$ cat src/rtl/unsigned_clz_divider_if.sv
// Request/response bundle between the div_unit requester (master) and the divider (slave).
// Operands and CLZ counts are meaningful only in the cycle start is accepted.
interface unsigned_clz_divider_if #(
    parameter int DATA_WIDTH = 32
);
    localparam int CLZW = $clog2(DATA_WIDTH);

    logic                  start;
    logic [DATA_WIDTH-1:0] dividend;
    logic [CLZW-1:0]       dividend_CLZ;
    logic [DATA_WIDTH-1:0] divisor;
    logic [CLZW-1:0]       divisor_CLZ;
    logic                  divisor_is_zero;
    logic                  busy;
    logic                  done;
    logic [DATA_WIDTH-1:0] quotient;
    logic [DATA_WIDTH-1:0] remainder;

    modport master (
        output start, dividend, dividend_CLZ, divisor, divisor_CLZ, divisor_is_zero,
        input  busy, done, quotient, remainder
    );

    modport slave (
        input  start, dividend, dividend_CLZ, divisor, divisor_CLZ, divisor_is_zero,
        output busy, done, quotient, remainder
    );
endinterface

$ cat src/rtl/unsigned_clz_divider.sv
// Radix-2 restoring unsigned divider; UNSIGNED_DIV_EARLY_TERM_EN enables CLZ alignment/early exit.
// Latency: 1 edge for fast paths, N+1 edges otherwise (N = CLZ gap + 1, or DATA_WIDTH without the macro).
// Backpressure: start is accepted only while busy is low; requests during busy/done are dropped.
module unsigned_clz_divider #(
    parameter int DATA_WIDTH = 32
) (
    input logic                    clk,
    input logic                    rst,
    unsigned_clz_divider_if.slave  div_if
);
    localparam int CLZW = $clog2(DATA_WIDTH);

    typedef enum logic [1:0] {IDLE, RUN, FIN} state_t;

    state_t                state_q, state_d;
    logic [DATA_WIDTH-1:0] rem_q, rem_d;
    logic [DATA_WIDTH-1:0] dvs_q, dvs_d;
    logic [DATA_WIDTH-1:0] quo_q, quo_d;
    logic [DATA_WIDTH-1:0] quotient_q, quotient_d;
    logic [DATA_WIDTH-1:0] remainder_q, remainder_d;
    logic [CLZW-1:0]       cnt_q, cnt_d;

    logic [DATA_WIDTH:0]   part;
    logic [DATA_WIDTH:0]   diff;
    logic [DATA_WIDTH-1:0] rem_next, quo_next, dvs_next;

`ifdef UNSIGNED_DIV_EARLY_TERM_EN
    logic [CLZW-1:0] shift;
    assign shift = div_if.divisor_CLZ - div_if.dividend_CLZ;

    // Divisor is pre-aligned to the dividend MSB and walks right one bit per step.
    always_comb begin
        part     = {1'b0, rem_q};
        diff     = part - {1'b0, dvs_q};
        rem_next = diff[DATA_WIDTH] ? rem_q : diff[DATA_WIDTH-1:0];
        quo_next = {quo_q[DATA_WIDTH-2:0], ~diff[DATA_WIDTH]};
        dvs_next = dvs_q >> 1;
    end
`else
    // Classic form: dividend bits shift out of quo_q into the partial remainder.
    always_comb begin
        part     = {rem_q, quo_q[DATA_WIDTH-1]};
        diff     = part - {1'b0, dvs_q};
        rem_next = diff[DATA_WIDTH] ? part[DATA_WIDTH-1:0] : diff[DATA_WIDTH-1:0];
        quo_next = {quo_q[DATA_WIDTH-2:0], ~diff[DATA_WIDTH]};
        dvs_next = dvs_q;
    end
`endif

    always_comb begin
        state_d     = state_q;
        rem_d       = rem_q;
        dvs_d       = dvs_q;
        quo_d       = quo_q;
        cnt_d       = cnt_q;
        quotient_d  = quotient_q;
        remainder_d = remainder_q;
        case (state_q)
            IDLE: begin
                if (div_if.start) begin
                    if (div_if.divisor_is_zero) begin
                        quotient_d  = '1;
                        remainder_d = div_if.dividend;
                        state_d     = FIN;
`ifdef UNSIGNED_DIV_EARLY_TERM_EN
                    end else if (div_if.divisor_CLZ < div_if.dividend_CLZ) begin
                        quotient_d  = '0;
                        remainder_d = div_if.dividend;
                        state_d     = FIN;
                    end else begin
                        rem_d   = div_if.dividend;
                        dvs_d   = div_if.divisor << shift;
                        quo_d   = '0;
                        cnt_d   = shift;
                        state_d = RUN;
                    end
`else
                    end else begin
                        rem_d   = '0;
                        dvs_d   = div_if.divisor;
                        quo_d   = div_if.dividend;
                        cnt_d   = CLZW'(DATA_WIDTH - 1);
                        state_d = RUN;
                    end
`endif
                end
            end
            RUN: begin
                rem_d = rem_next;
                quo_d = quo_next;
                dvs_d = dvs_next;
                cnt_d = cnt_q - 1'b1;
                if (cnt_q == '0) begin
                    quotient_d  = quo_next;
                    remainder_d = rem_next;
                    state_d     = FIN;
                end
            end
            FIN:     state_d = IDLE;
            default: state_d = IDLE;
        endcase
    end

    always_ff @(posedge clk or negedge rst) begin
        if (!rst) begin
            state_q     <= IDLE;
            rem_q       <= '0;
            dvs_q       <= '0;
            quo_q       <= '0;
            cnt_q       <= '0;
            quotient_q  <= '0;
            remainder_q <= '0;
        end else begin
            state_q     <= state_d;
            rem_q       <= rem_d;
            dvs_q       <= dvs_d;
            quo_q       <= quo_d;
            cnt_q       <= cnt_d;
            quotient_q  <= quotient_d;
            remainder_q <= remainder_d;
        end
    end

    assign div_if.busy      = (state_q != IDLE);
    assign div_if.done      = (state_q == FIN);
    assign div_if.quotient  = quotient_q;
    assign div_if.remainder = remainder_q;
endmodule
$ cat src/flat_wrapper.sv
// flat-port wrapper written by rule: the top's interface ports become plain ports
module unsigned_clz_divider_flat 
#(
    parameter int DATA_WIDTH = 32
)
  (clk, rst, div_if_start, div_if_dividend, div_if_dividend_CLZ, div_if_divisor, div_if_divisor_CLZ, div_if_divisor_is_zero, div_if_busy, div_if_done, div_if_quotient, div_if_remainder);
  unsigned_clz_divider_if #(.DATA_WIDTH(DATA_WIDTH)) div_if_i ();
  input logic clk;
  input logic rst;
  input wire logic [$bits(div_if_i.start)-1:0] div_if_start;
  input wire logic [$bits(div_if_i.dividend)-1:0] div_if_dividend;
  input wire logic [$bits(div_if_i.dividend_CLZ)-1:0] div_if_dividend_CLZ;
  input wire logic [$bits(div_if_i.divisor)-1:0] div_if_divisor;
  input wire logic [$bits(div_if_i.divisor_CLZ)-1:0] div_if_divisor_CLZ;
  input wire logic [$bits(div_if_i.divisor_is_zero)-1:0] div_if_divisor_is_zero;
  output wire logic [$bits(div_if_i.busy)-1:0] div_if_busy;
  output wire logic [$bits(div_if_i.done)-1:0] div_if_done;
  output wire logic [$bits(div_if_i.quotient)-1:0] div_if_quotient;
  output wire logic [$bits(div_if_i.remainder)-1:0] div_if_remainder;
  assign div_if_i.start = div_if_start;
  assign div_if_i.dividend = div_if_dividend;
  assign div_if_i.dividend_CLZ = div_if_dividend_CLZ;
  assign div_if_i.divisor = div_if_divisor;
  assign div_if_i.divisor_CLZ = div_if_divisor_CLZ;
  assign div_if_i.divisor_is_zero = div_if_divisor_is_zero;
  assign div_if_busy = div_if_i.busy;
  assign div_if_done = div_if_i.done;
  assign div_if_quotient = div_if_i.quotient;
  assign div_if_remainder = div_if_i.remainder;
  unsigned_clz_divider #(.DATA_WIDTH(DATA_WIDTH)) u_core (.clk(clk), .rst(rst), .div_if(div_if_i));
endmodule
$ cat config.mk
export PLATFORM = asap7
export DESIGN_NAME = unsigned_clz_divider_flat
export DESIGN_NICKNAME = d
export VERILOG_FILES = /design/src/rtl/unsigned_clz_divider_if.sv /design/src/rtl/unsigned_clz_divider.sv /design/src/flat_wrapper.sv
export SDC_FILE = /design/constraint.sdc
export NUM_CORES = 1
export LEC_CHECK = 0
export BUFFER_PORTS_ARGS = -buffer_cell BUFx2_ASAP7_75t_R
export CAP_MARGIN = 15
export CORE_MARGIN = 2.5
export CORE_UTILIZATION = 45
export CORNER = BC
export CTS_CLUSTER_DIAMETER = 15
export DETAILED_ROUTE_END_ITERATION = 7
export GPL_TIMING_DRIVEN = 1
export PLACE_DENSITY = 0.66
export SETUP_SLACK_MARGIN = 2.0
export SYNTH_ARGS = -nofsm -noshare
export SYNTH_HDL_FRONTEND = slang
export SYNTH_SLANG_ARGS = --single-unit
$ cat constraint.sdc
# times in ps, capacitances in fF
create_clock -name clk -period 606 [get_ports clk]
set_input_delay 90.9 -clock clk [delete_from_list [all_inputs] [get_ports clk]]
set_output_delay 90.9 -clock clk [all_outputs]
set_load 2 [all_outputs]
==> results.toml, run 1 <==
[run_status]
run_status = "finished, final reports clean"

[clock_network]
cts.sinks = 167
cts_tree = "built"
cts-hold-fix-buffers = 0
cts-root-buf = "BUFx4"
worstSkewPairLatency_ps = 65
cts_setup_buffers = 0
cts.htree.levels = 4
clkTransAtPathRegs_ps = 13
cts-buffers-inserted = 17
clock_path_buffers = 2
cts-resized-gates = 0

[grt]
overflow = 0
grt_usage = 0.08219
grt_pass1_vias = 10990
grt_pass1_wl_um = 6239
grt_max_degree = 134

[flow_run]
timing.max_cap.violations = 0

[route]
vias = 12950
vias_per_cell = 7.850
m2_length_um = 1699
drt_iter0_drc = 341
drt_wl_total_um = 4163
drtAntennaViolNets = 0
firstDrtPassIters = 4
wl_m4_um = 471
drcViolationCount = 0
route.m3.wl_um = 1824
wl_per_cell_um = 2.525

[setup_path]
arrival_ps = 483
path_depth = 12
r2r_slack_ps = 173
critical_path.top_delay_family = "simple AND/OR/NAND/NOR gates"
required_ps = 655
end_kind = "flop"
max_stage_delay_ps = 63
path_class = "flop to flop"
cpMaxStageDelayCell = "AO21x1"
r2r_end = "u_core.div_if.remainder[10]$_DFFE_PN0P_"
path_cells = "NAND2x1 -> INVx1 -> FAx1 -> MAJx2 -> OA211x2 -> OR2x2 -> AND3x2 -> OAI21x1 -> AO21x1 -> NAND2x2 -> AND3x1 -> OA31x2"
reg2reg_from = "u_core.quo_q[31]$_DFFE_PN0P_"
crit_fanout = 16
path_buf_inv = 1
cp-start-kind = "flop"
reg2reg_depth = 12

[synthesis]
ys_seq_elements = 167
synth_area_leaders = "DFFASRHQNx1 (37%), AOI21x1 (6.5%), AND2x2 (4.7%)"
synth.most_common_cell = "DFFASRHQNx1"
ys_seq_area_frac = 0.3726
avgSynthCellArea_um2 = 0.1353
synth_common_cells = "DFFASRHQNx1 (167), INVx1 (130), AOI21x1 (95)"
synth_area_um2 = 169.9
synth_top_area_cell = "DFFASRHQNx1"
synth_cell_types = 46
async_flop_share = 1.000
synthesis.instances = 1256
synth_top_flop_cell = "DFFASRHQNx1"
yosys_warnings = 1
synth_top_area_frac = 0.3726

[sta]
finalCritPeriodShare = 0.7150
period_needed_ps = 433.3
relSlewSlack = 0.2110
fmax_mhz = 2308
tightest_slew_ps = 252.5
hold_viol = 0
clock_skew_ps = 4.566
tns_ps = 0
setup_violations = 0
slew_viol_final = 0
grt_setup_unrepaired = "no"

[worst_hold_path]
min_path_type = "input pin to asynchronous set/reset pin"

[power_and_ir_drop]
power_density_nw_per_um2 = 20040
leakage_nw = 103.7
ir_worst_vdd_mv = 4.589

[placement]
place.port_buffers = 133
place.gp.congestion = 0.5656
dp_hpwl_um = 3079

[floorplan]
ios = 144
coreArea_um2 = 371.6
die_w_um = 24.43
initial_core_util = 0.4571
rows = 71
die_h_um = 24.43
die-area_um2 = 596.8

[cells_and_area]
area_growth_pct = 12.05
utilization = 0.5122
drive_gt1_frac = 0.3145
antennaDiodeCount = 0
fin_nets = 1575
-- registers in the layout, indices dropped and copies added (netlist names) --
name and flops:
u_core.state_q 2, u_core.dvs_next 32, u_core.div_if.quotient 32, u_core.rem_q 32, u_core.div_if.remainder 32, u_core.cnt_q 5, u_core.quo_q 32
-- how the worst max path moves through the flow --
| stage | from | end |
|---|---|---|
| 6_report | u_core.quo_q[31]$_DFFE_PN0P_ | u_core.div_if.remainder[10]$_DFFE_PN0P_ |
| 5_1_grt | u_core.quo_q[31]$_DFFE_PN0P_ | u_core.div_if.remainder[10]$_DFFE_PN0P_ |
| 4_1_cts | u_core.quo_q[31]$_DFFE_PN0P_ | u_core.div_if.remainder[10]$_DFFE_PN0P_ |
| 3_5_place_dp | u_core.quo_q[31]$_DFFE_PN0P_ | u_core.div_if.remainder[10]$_DFFE_PN0P_ |
| 3_3_place_gp | u_core.quo_q[31]$_DFFE_PN0P_ | u_core.div_if.remainder[10]$_DFFE_PN0P_ |
| 2_1_floorplan | u_core.dvs_next[0]$_DFFE_PN0P_ | u_core.div_if.remainder[21]$_DFFE_PN0P_ |
-- cell usage in the layout, fill, tap and decap left out, types with 13 or more instances in the layout --
| cell | netlist | routed |
|---|---|---|
| AOI21x1 | 95 | 95 |
| BUFx10 | 0 | 16 |
| AO221x1 | 17 | 17 |
| OA21x2 | 40 | 40 |
| AO32x1 | 13 | 13 |
| OR3x1 | 52 | 52 |
| DFFASRHQNx1 | 167 | 167 |
| AND3x1 | 61 | 61 |
| OR4x1 | 28 | 28 |
| OR2x2 | 15 | 15 |
| NOR2x1 | 39 | 39 |
| NAND2x1 | 81 | 78 |
| OR5x1 | 14 | 14 |
| AND5x1 | 34 | 34 |
| BUFx2 | 72 | 134 |
| XNOR2x2 | 47 | 47 |
| OA211x2 | 47 | 47 |
| AND2x2 | 92 | 92 |
| INVx1 | 130 | 129 |
| TIEHIx1 | 1 | 167 |
| AO21x1 | 90 | 90 |
-- worst reg2reg max path: cells and delay by family (launching register included) --
family                     cells  stage delay, ps
DFF                            1              59
adders and majority gates      2              49
AOI/OAI and AO/OA              4             139
buffers and inverters          1              11
and+or+nand+nor                5             160
-- where the power goes --
group          internal, mW  leakage [nW]  switching (mW)
logic                  1.22          79.4            1.28
clock network         0.182          4.19           0.169
registers             0.724          20.1           0.242
total                  2.13           104            1.69
-- area by class of cell --
class	count	area (um^2)
Inverter	132	5.832
Clock inverter	10	1.094
Tie cell	167	7.305
Clock buffer	20	3.747
Timing Repair Buffer	143	10.94
Fill cell	2042	181.3
Multi-Input combinational cell	868	94.00
Sequential cell	167	63.31
Tap cell	142	4.141
-- through the flow --
stage / setup slack [ps] / area, um^2 / cells / hold slack [ps] / total power [mW]
3_3_place_gp: 184.0 / 185.2 / 1618 / 38.51 / 3.434
3_5_place_dp: 182.7 / 185.2 / 1618 / 38.94 / 3.455
2_1_floorplan: 274.9 / 177.1 / 1422 / 37.25 / 3.161
5_1_grt: 159.9 / 190.4 / 1649 / 28.59 / 3.946
4_1_cts: 176.7 / 190.0 / 1648 / 34.65 / 3.804
6_report: 172.7 / 190.4 / 1649 / 32.80 / 3.814
-- metal layers --
layer	vias up	track usage
M1	4747	-
M2	7214	0.2067
M3	865	0.1461
M4	113	0.02722
M5	4	0.02405
M6	2	0
M7	-	0
-- logic make-up after synthesis --
logic type	after synthesis	synth area share
fa+ha+maj	13	0.01047
xor+xnor	56	0.05287
other cells	1	0.0002575
compound gates	356	0.2435
buf+inv	220	0.07492
simple gates	443	0.2454
flops	167	0.3726
(Power assumes the default switching activity.)
==> run 2: changes to the inputs <==
- PLACE_DENSITY: 0.66 -> 0.68
- clock period: 606 -> 360 ps (I/O delays scaled with it)
==> results.toml, run 2 (same netlist as run 1, synthesis figures left out) <==
[cells_and_area]
drive_gt1_frac = 0.3470
most-common-layout-cells = "DFFASRHQNx1 (167), TIEHIx1 (167), BUFx2 (164)"
area_growth_pct = 16.52
antennaDiodeCount = 0
design_area_um2 = 198.0
fillers = 1994
fin_nets = 1649

[grt]
grt_pass1_vias = 11530
grt_max_degree = 134
grt_usage = 0.08299
overflow = 0
grt_pass1_wl_um = 6373

[route]
vias = 13210
drcViolationCount = 0
wl_per_cell_um = 2.430
drt_wl_total_um = 4190
vias_per_cell = 7.662
firstDrtPassIters = 4
drtAntennaViolNets = 0
drt_iter0_drc = 430

[clock_network]
clkTransAtPathRegs_ps = 17
cts_tree = "built"
cts-root-buf = "BUFx4"
worstSkewPairLatency_ps = 65
clock_path_buffers = 2
cts.sinks = 167
cts-buffers-inserted = 17
cts.htree.levels = 4

[floorplan]
coreArea_um2 = 371.6
rows = 71
ios = 144
initial_core_util = 0.4571
die-area_um2 = 596.8
die_h_um = 24.43
die_w_um = 24.43

[sta]
hold_viol = 0
period_needed_ps = 346.7
setup_violations = 0
clock_skew_ps = 5.213
slew_viol_final = 0
finalCritPeriodShare = 0.9630
tightest_slew_ps = 189.4
fmax_mhz = 2884
relSlewSlack = 0.4082
tns_ps = 0
grt_setup_unrepaired = "no"

[setup_path]
required_ps = 408
cp-start-kind = "flop"
crit_fanout = 14
max_stage_delay_ps = 44
end_kind = "flop"
path_cells = "INVx1 -> NAND2x1 -> INVx1 -> FAx1 -> MAJx2 -> OA211x2 -> OR2x2 -> AND3x2 -> OA21x2 -> OR4x2 -> BUFx3 -> AO21x1 -> AND5x1 -> AOI21x1"
cpMaxStageDelayCell = "DFFASRHQNx1"
path_class = "flop to flop"
crit_top_cell = "INVx1"
arrival_ps = 395

[placement]
dp_hpwl_um = 3197
postPlaceCellArea_um2 = 189.5
place.gp.congestion = 0.5884
place.port_buffers = 133

[power_and_ir_drop]
power_density_nw_per_um2 = 33620
ir_worst_vdd_mv = 8.218
leakage_nw = 109.7

[worst_hold_path]
min_path_type = "input pin to asynchronous set/reset pin"

[run_status]
run_status = "finished, final reports clean"

[flow_run]
timing.max_cap.violations = 0
## run 2: path summary, 6_finish.rpt
path / from / to / slack (ps) / depth (start not counted)
setup / recovery: u_core.dvs_next[0]$_DFFE_PN0P_ / u_core.rem_q[7]$_DFFE_PN0P_ / 13 / 14
hold / removal: rst / u_core.dvs_next[4]$_DFFE_PN0P_ / 3 / 1
max in group asynchronous: rst / u_core.rem_q[11]$_DFFE_PN0P_ / 236 / 2
min in group clk: div_if_divisor[6] / u_core.dvs_next[6]$_DFFE_PN0P_ / 11 / 3
hold reg to reg: u_core.div_if.remainder[24]$_DFFE_PN0P_ / u_core.div_if.remainder[24]$_DFFE_PN0P_ / 39 / 1
setup reg to reg: u_core.dvs_next[0]$_DFFE_PN0P_ / u_core.rem_q[7]$_DFFE_PN0P_ / 13 / 14
## run 2: power by group
part	switching [mW]	leakage, nW	internal (mW)
Clock	0.295	5.00	0.368
Combinational	2.25	84.6	2.18
Sequential	0.348	20.1	1.22
Total	2.89	110	3.77
## run 2: per-stage QoR
step	setup slack (ps)	util	hold WS, ps	cells	power, mW
after floorplan	28.88	-	37.10	1422	5.321
after global placement	18.25	0.5100	38.54	1661	5.921
after detailed placement	16.49	0.5100	38.52	1661	5.959
after CTS	12.94	0.5319	0.004656	1721	6.630
after global routing	5.707	0.5327	3.211	1724	6.877
final	13.32	0.5327	2.961	1724	6.656
## run 2: critical path: cells and delay by family, from the launching register on
kind,cells,cell delay (ps)
compound gates,4,76
fa+ha+maj,2,46
flops,1,44
buf+inv,3,50
simple gates,5,106
## run 2: area by class of cell
type	instances	area [um^2]	area share
multi-input combinational	868	94.06	0.4751
sequential	167	63.31	0.3198
tie	167	7.305	0.03690
clock inverter	9	1.545	0.007807
inverter	132	5.832	0.02946
clock buffer	22	4.476	0.02261
timing repair buffer	217	17.29	0.08735
tap	142	4.141	0.02092
## run 2: routing by layer
layer / routed length, um / up-vias / track usage
M5: 159 / 0 / 0.02445
M6: 0 / 0 / 0
M2: 1685 / 7302 / 0.2104
M3: 1891 / 891 / 0.1518
M4: 453 / 120 / 0.01992
M7: 0 / - / 0
M1: - / 4896 / -
## run 2: timing repair
| action | 4_1_cts | 5_1_grt |
|---|---|---|
| setup buffers | 0 | 0 |
| hold buffers | 29 | 3 |
| endpoints found under the setup margin | 0 | 1 |
| hold endpoints to repair | 29 | 3 |
| resized for setup | 0 | 1 |
==> run 3: changes to the inputs <==
- RECOVER_POWER: default -> 50
==> results.toml, run 3 (same netlist as run 1, synthesis figures left out) <==
[sta]
tightest_slew_ps = 237.8
slew_viol_final = 0
setup_ws_ps = 13.90
setup_violations = 0
relSlewSlack = 0.2569
hold_viol = 0
tns_ps = 0
finalCritPeriodShare = 0.9614
grt_setup_unrepaired = "no"
clock_skew_ps = 5.631
period_needed_ps = 346.1
fmax_mhz = 2889

[clock_network]
clock_path_buffers = 2
cts_tree = "built"
cts-buffers-inserted = 17
cts_setup_buffers = 0
cts.sinks = 167
worstSkewPairLatency_ps = 66
clkTransAtPathRegs_ps = 19
cts-root-buf = "BUFx4"
cts.htree.levels = 4

[setup_path]
cpMaxStageDelayCell = "DFFASRHQNx1"
path_buf_inv = 3
required_ps = 408
max_stage_delay_ps = 44
cp-start-kind = "flop"
end_kind = "flop"
critical_path.top_delay_family = "simple AND/OR/NAND/NOR gates"
path_cells = "INVx1 -> NAND2x1 -> INVx1 -> FAx1 -> MAJx2 -> OA211x2 -> OR2x2 -> AND3x2 -> OA21x2 -> OR4x2 -> BUFx3 -> AO21x1 -> AND5x1 -> AOI21x1"
crit_fanout = 14
path_class = "flop to flop"
arrival_ps = 394
crit_top_cell = "INVx1"

[placement]
dp_hpwl_um = 3197
place.gp.congestion = 0.5884
dp_cells = 1661
place.port_buffers = 133
dp_slack_ps = 16.49

[route]
drt_iter0_drc = 513
drt_wl_total_um = 4193
wl_per_cell_um = 2.432
vias = 13260
vias_per_cell = 7.689
firstDrtPassIters = 4
drtAntennaViolNets = 0
drcViolationCount = 0

[floorplan]
initial_core_util = 0.4571
ios = 144
rows = 71
die-area_um2 = 596.8
die_w_um = 24.43
coreArea_um2 = 371.6
die_h_um = 24.43

[grt]
grt_usage = 0.08299
grt_max_degree = 134
grt_pass1_vias = 11530
grt_pass1_wl_um = 6373
overflow = 0

[flow_run]
timing.max_cap.violations = 0

[cells_and_area]
layout_commonest_cell = "BUFx2"
antennaDiodeCount = 0
area_growth_pct = 16.42
stdcell_count = 1724
most-common-layout-cells = "BUFx2 (168), DFFASRHQNx1 (167), TIEHIx1 (167)"
fin_nets = 1649
drive_gt1_frac = 0.3470
fillers = 1998

[power_and_ir_drop]
leakage_nw = 109.5
fin_total_pwr_mw = 6.654
ir_worst_vdd_mv = 8.203
power_density_nw_per_um2 = 33650

[run_status]
run_status = "finished, final reports clean"

[worst_hold_path]
min_path_type = "input pin to flop"
[run 3: path summary, 6_finish.rpt]
path	cells past startpoint	slack [ps]	end	from
setup / recovery	14	14	u_core.rem_q[7]$_DFFE_PN0P_	u_core.dvs_next[0]$_DFFE_PN0P_
min in group asynchronous	1	20	u_core.dvs_next[6]$_DFFE_PN0P_	rst
hold reg to reg	1	39	u_core.div_if.remainder[24]$_DFFE_PN0P_	u_core.div_if.remainder[24]$_DFFE_PN0P_
setup reg to reg	14	14	u_core.rem_q[7]$_DFFE_PN0P_	u_core.dvs_next[0]$_DFFE_PN0P_
max in group asynchronous	2	170	u_core.div_if.remainder[13]$_DFFE_PN0P_	rst
hold / removal	3	11	u_core.dvs_next[6]$_DFFE_PN0P_	div_if_divisor[6]
[run 3: layout make-up]
type / instances / area, um^2 / area share
tie: 167 / 7.305 / 0.03693
timing repair buffer: 217 / 17.12 / 0.08655
clock buffer: 22 / 4.476 / 0.02263
tap: 142 / 4.141 / 0.02094
inverter: 132 / 5.832 / 0.02949
multi-input combinational: 868 / 94.06 / 0.4756
clock inverter: 9 / 1.545 / 0.007814
sequential: 167 / 63.31 / 0.3201
[run 3: stage by stage]
step                      utilization  hold WS [ps]  instance area (um^2)
final                          0.5322         10.67                 197.8
after global routing           0.5322         8.458                 197.8
after CTS                      0.5319      0.004656                 197.7
after detailed placement       0.5100         38.52                 189.5
after global placement         0.5100         38.54                 189.5
after floorplan                     -         37.10                 177.1
[run 3: power breakdown]
part           leakage, nW  total (mW)  internal, mW  switching, mW
registers             20.1        1.57          1.22          0.348
clock network         5.00       0.663         0.368          0.294
logic                 84.4        4.42          2.18           2.25
[run 3: metal layers]
| layer | GRT usage | routed length [um] |
|---|---|---|
| M7 | 0 | 0 |
| M6 | 0 | 0 |
| M5 | 0.02445 | 158 |
| M4 | 0.01992 | 446 |
| M3 | 0.1518 | 1895 |
| M2 | 0.2104 | 1692 |
[run 3: timing repair]
action | in CTS | in global routing
resized for setup | 0 | 1
hold buffers | 29 | 3
setup endpoints to repair | 0 | 1
hold endpoints to repair | 29 | 3
[run 3: worst reg2reg max path, stage by stage, from the launching register on]
cell and delay [ps]:
DFFASRHQNx1 44, INVx1 13, NAND2x1 10, INVx1 10, FAx1 20, MAJx2 27, OA211x2 24, OR2x2 19
AND3x2 19, OA21x2 22, OR4x2 38, BUFx3 27, AO21x1 27, AND5x1 21, AOI21x1 11
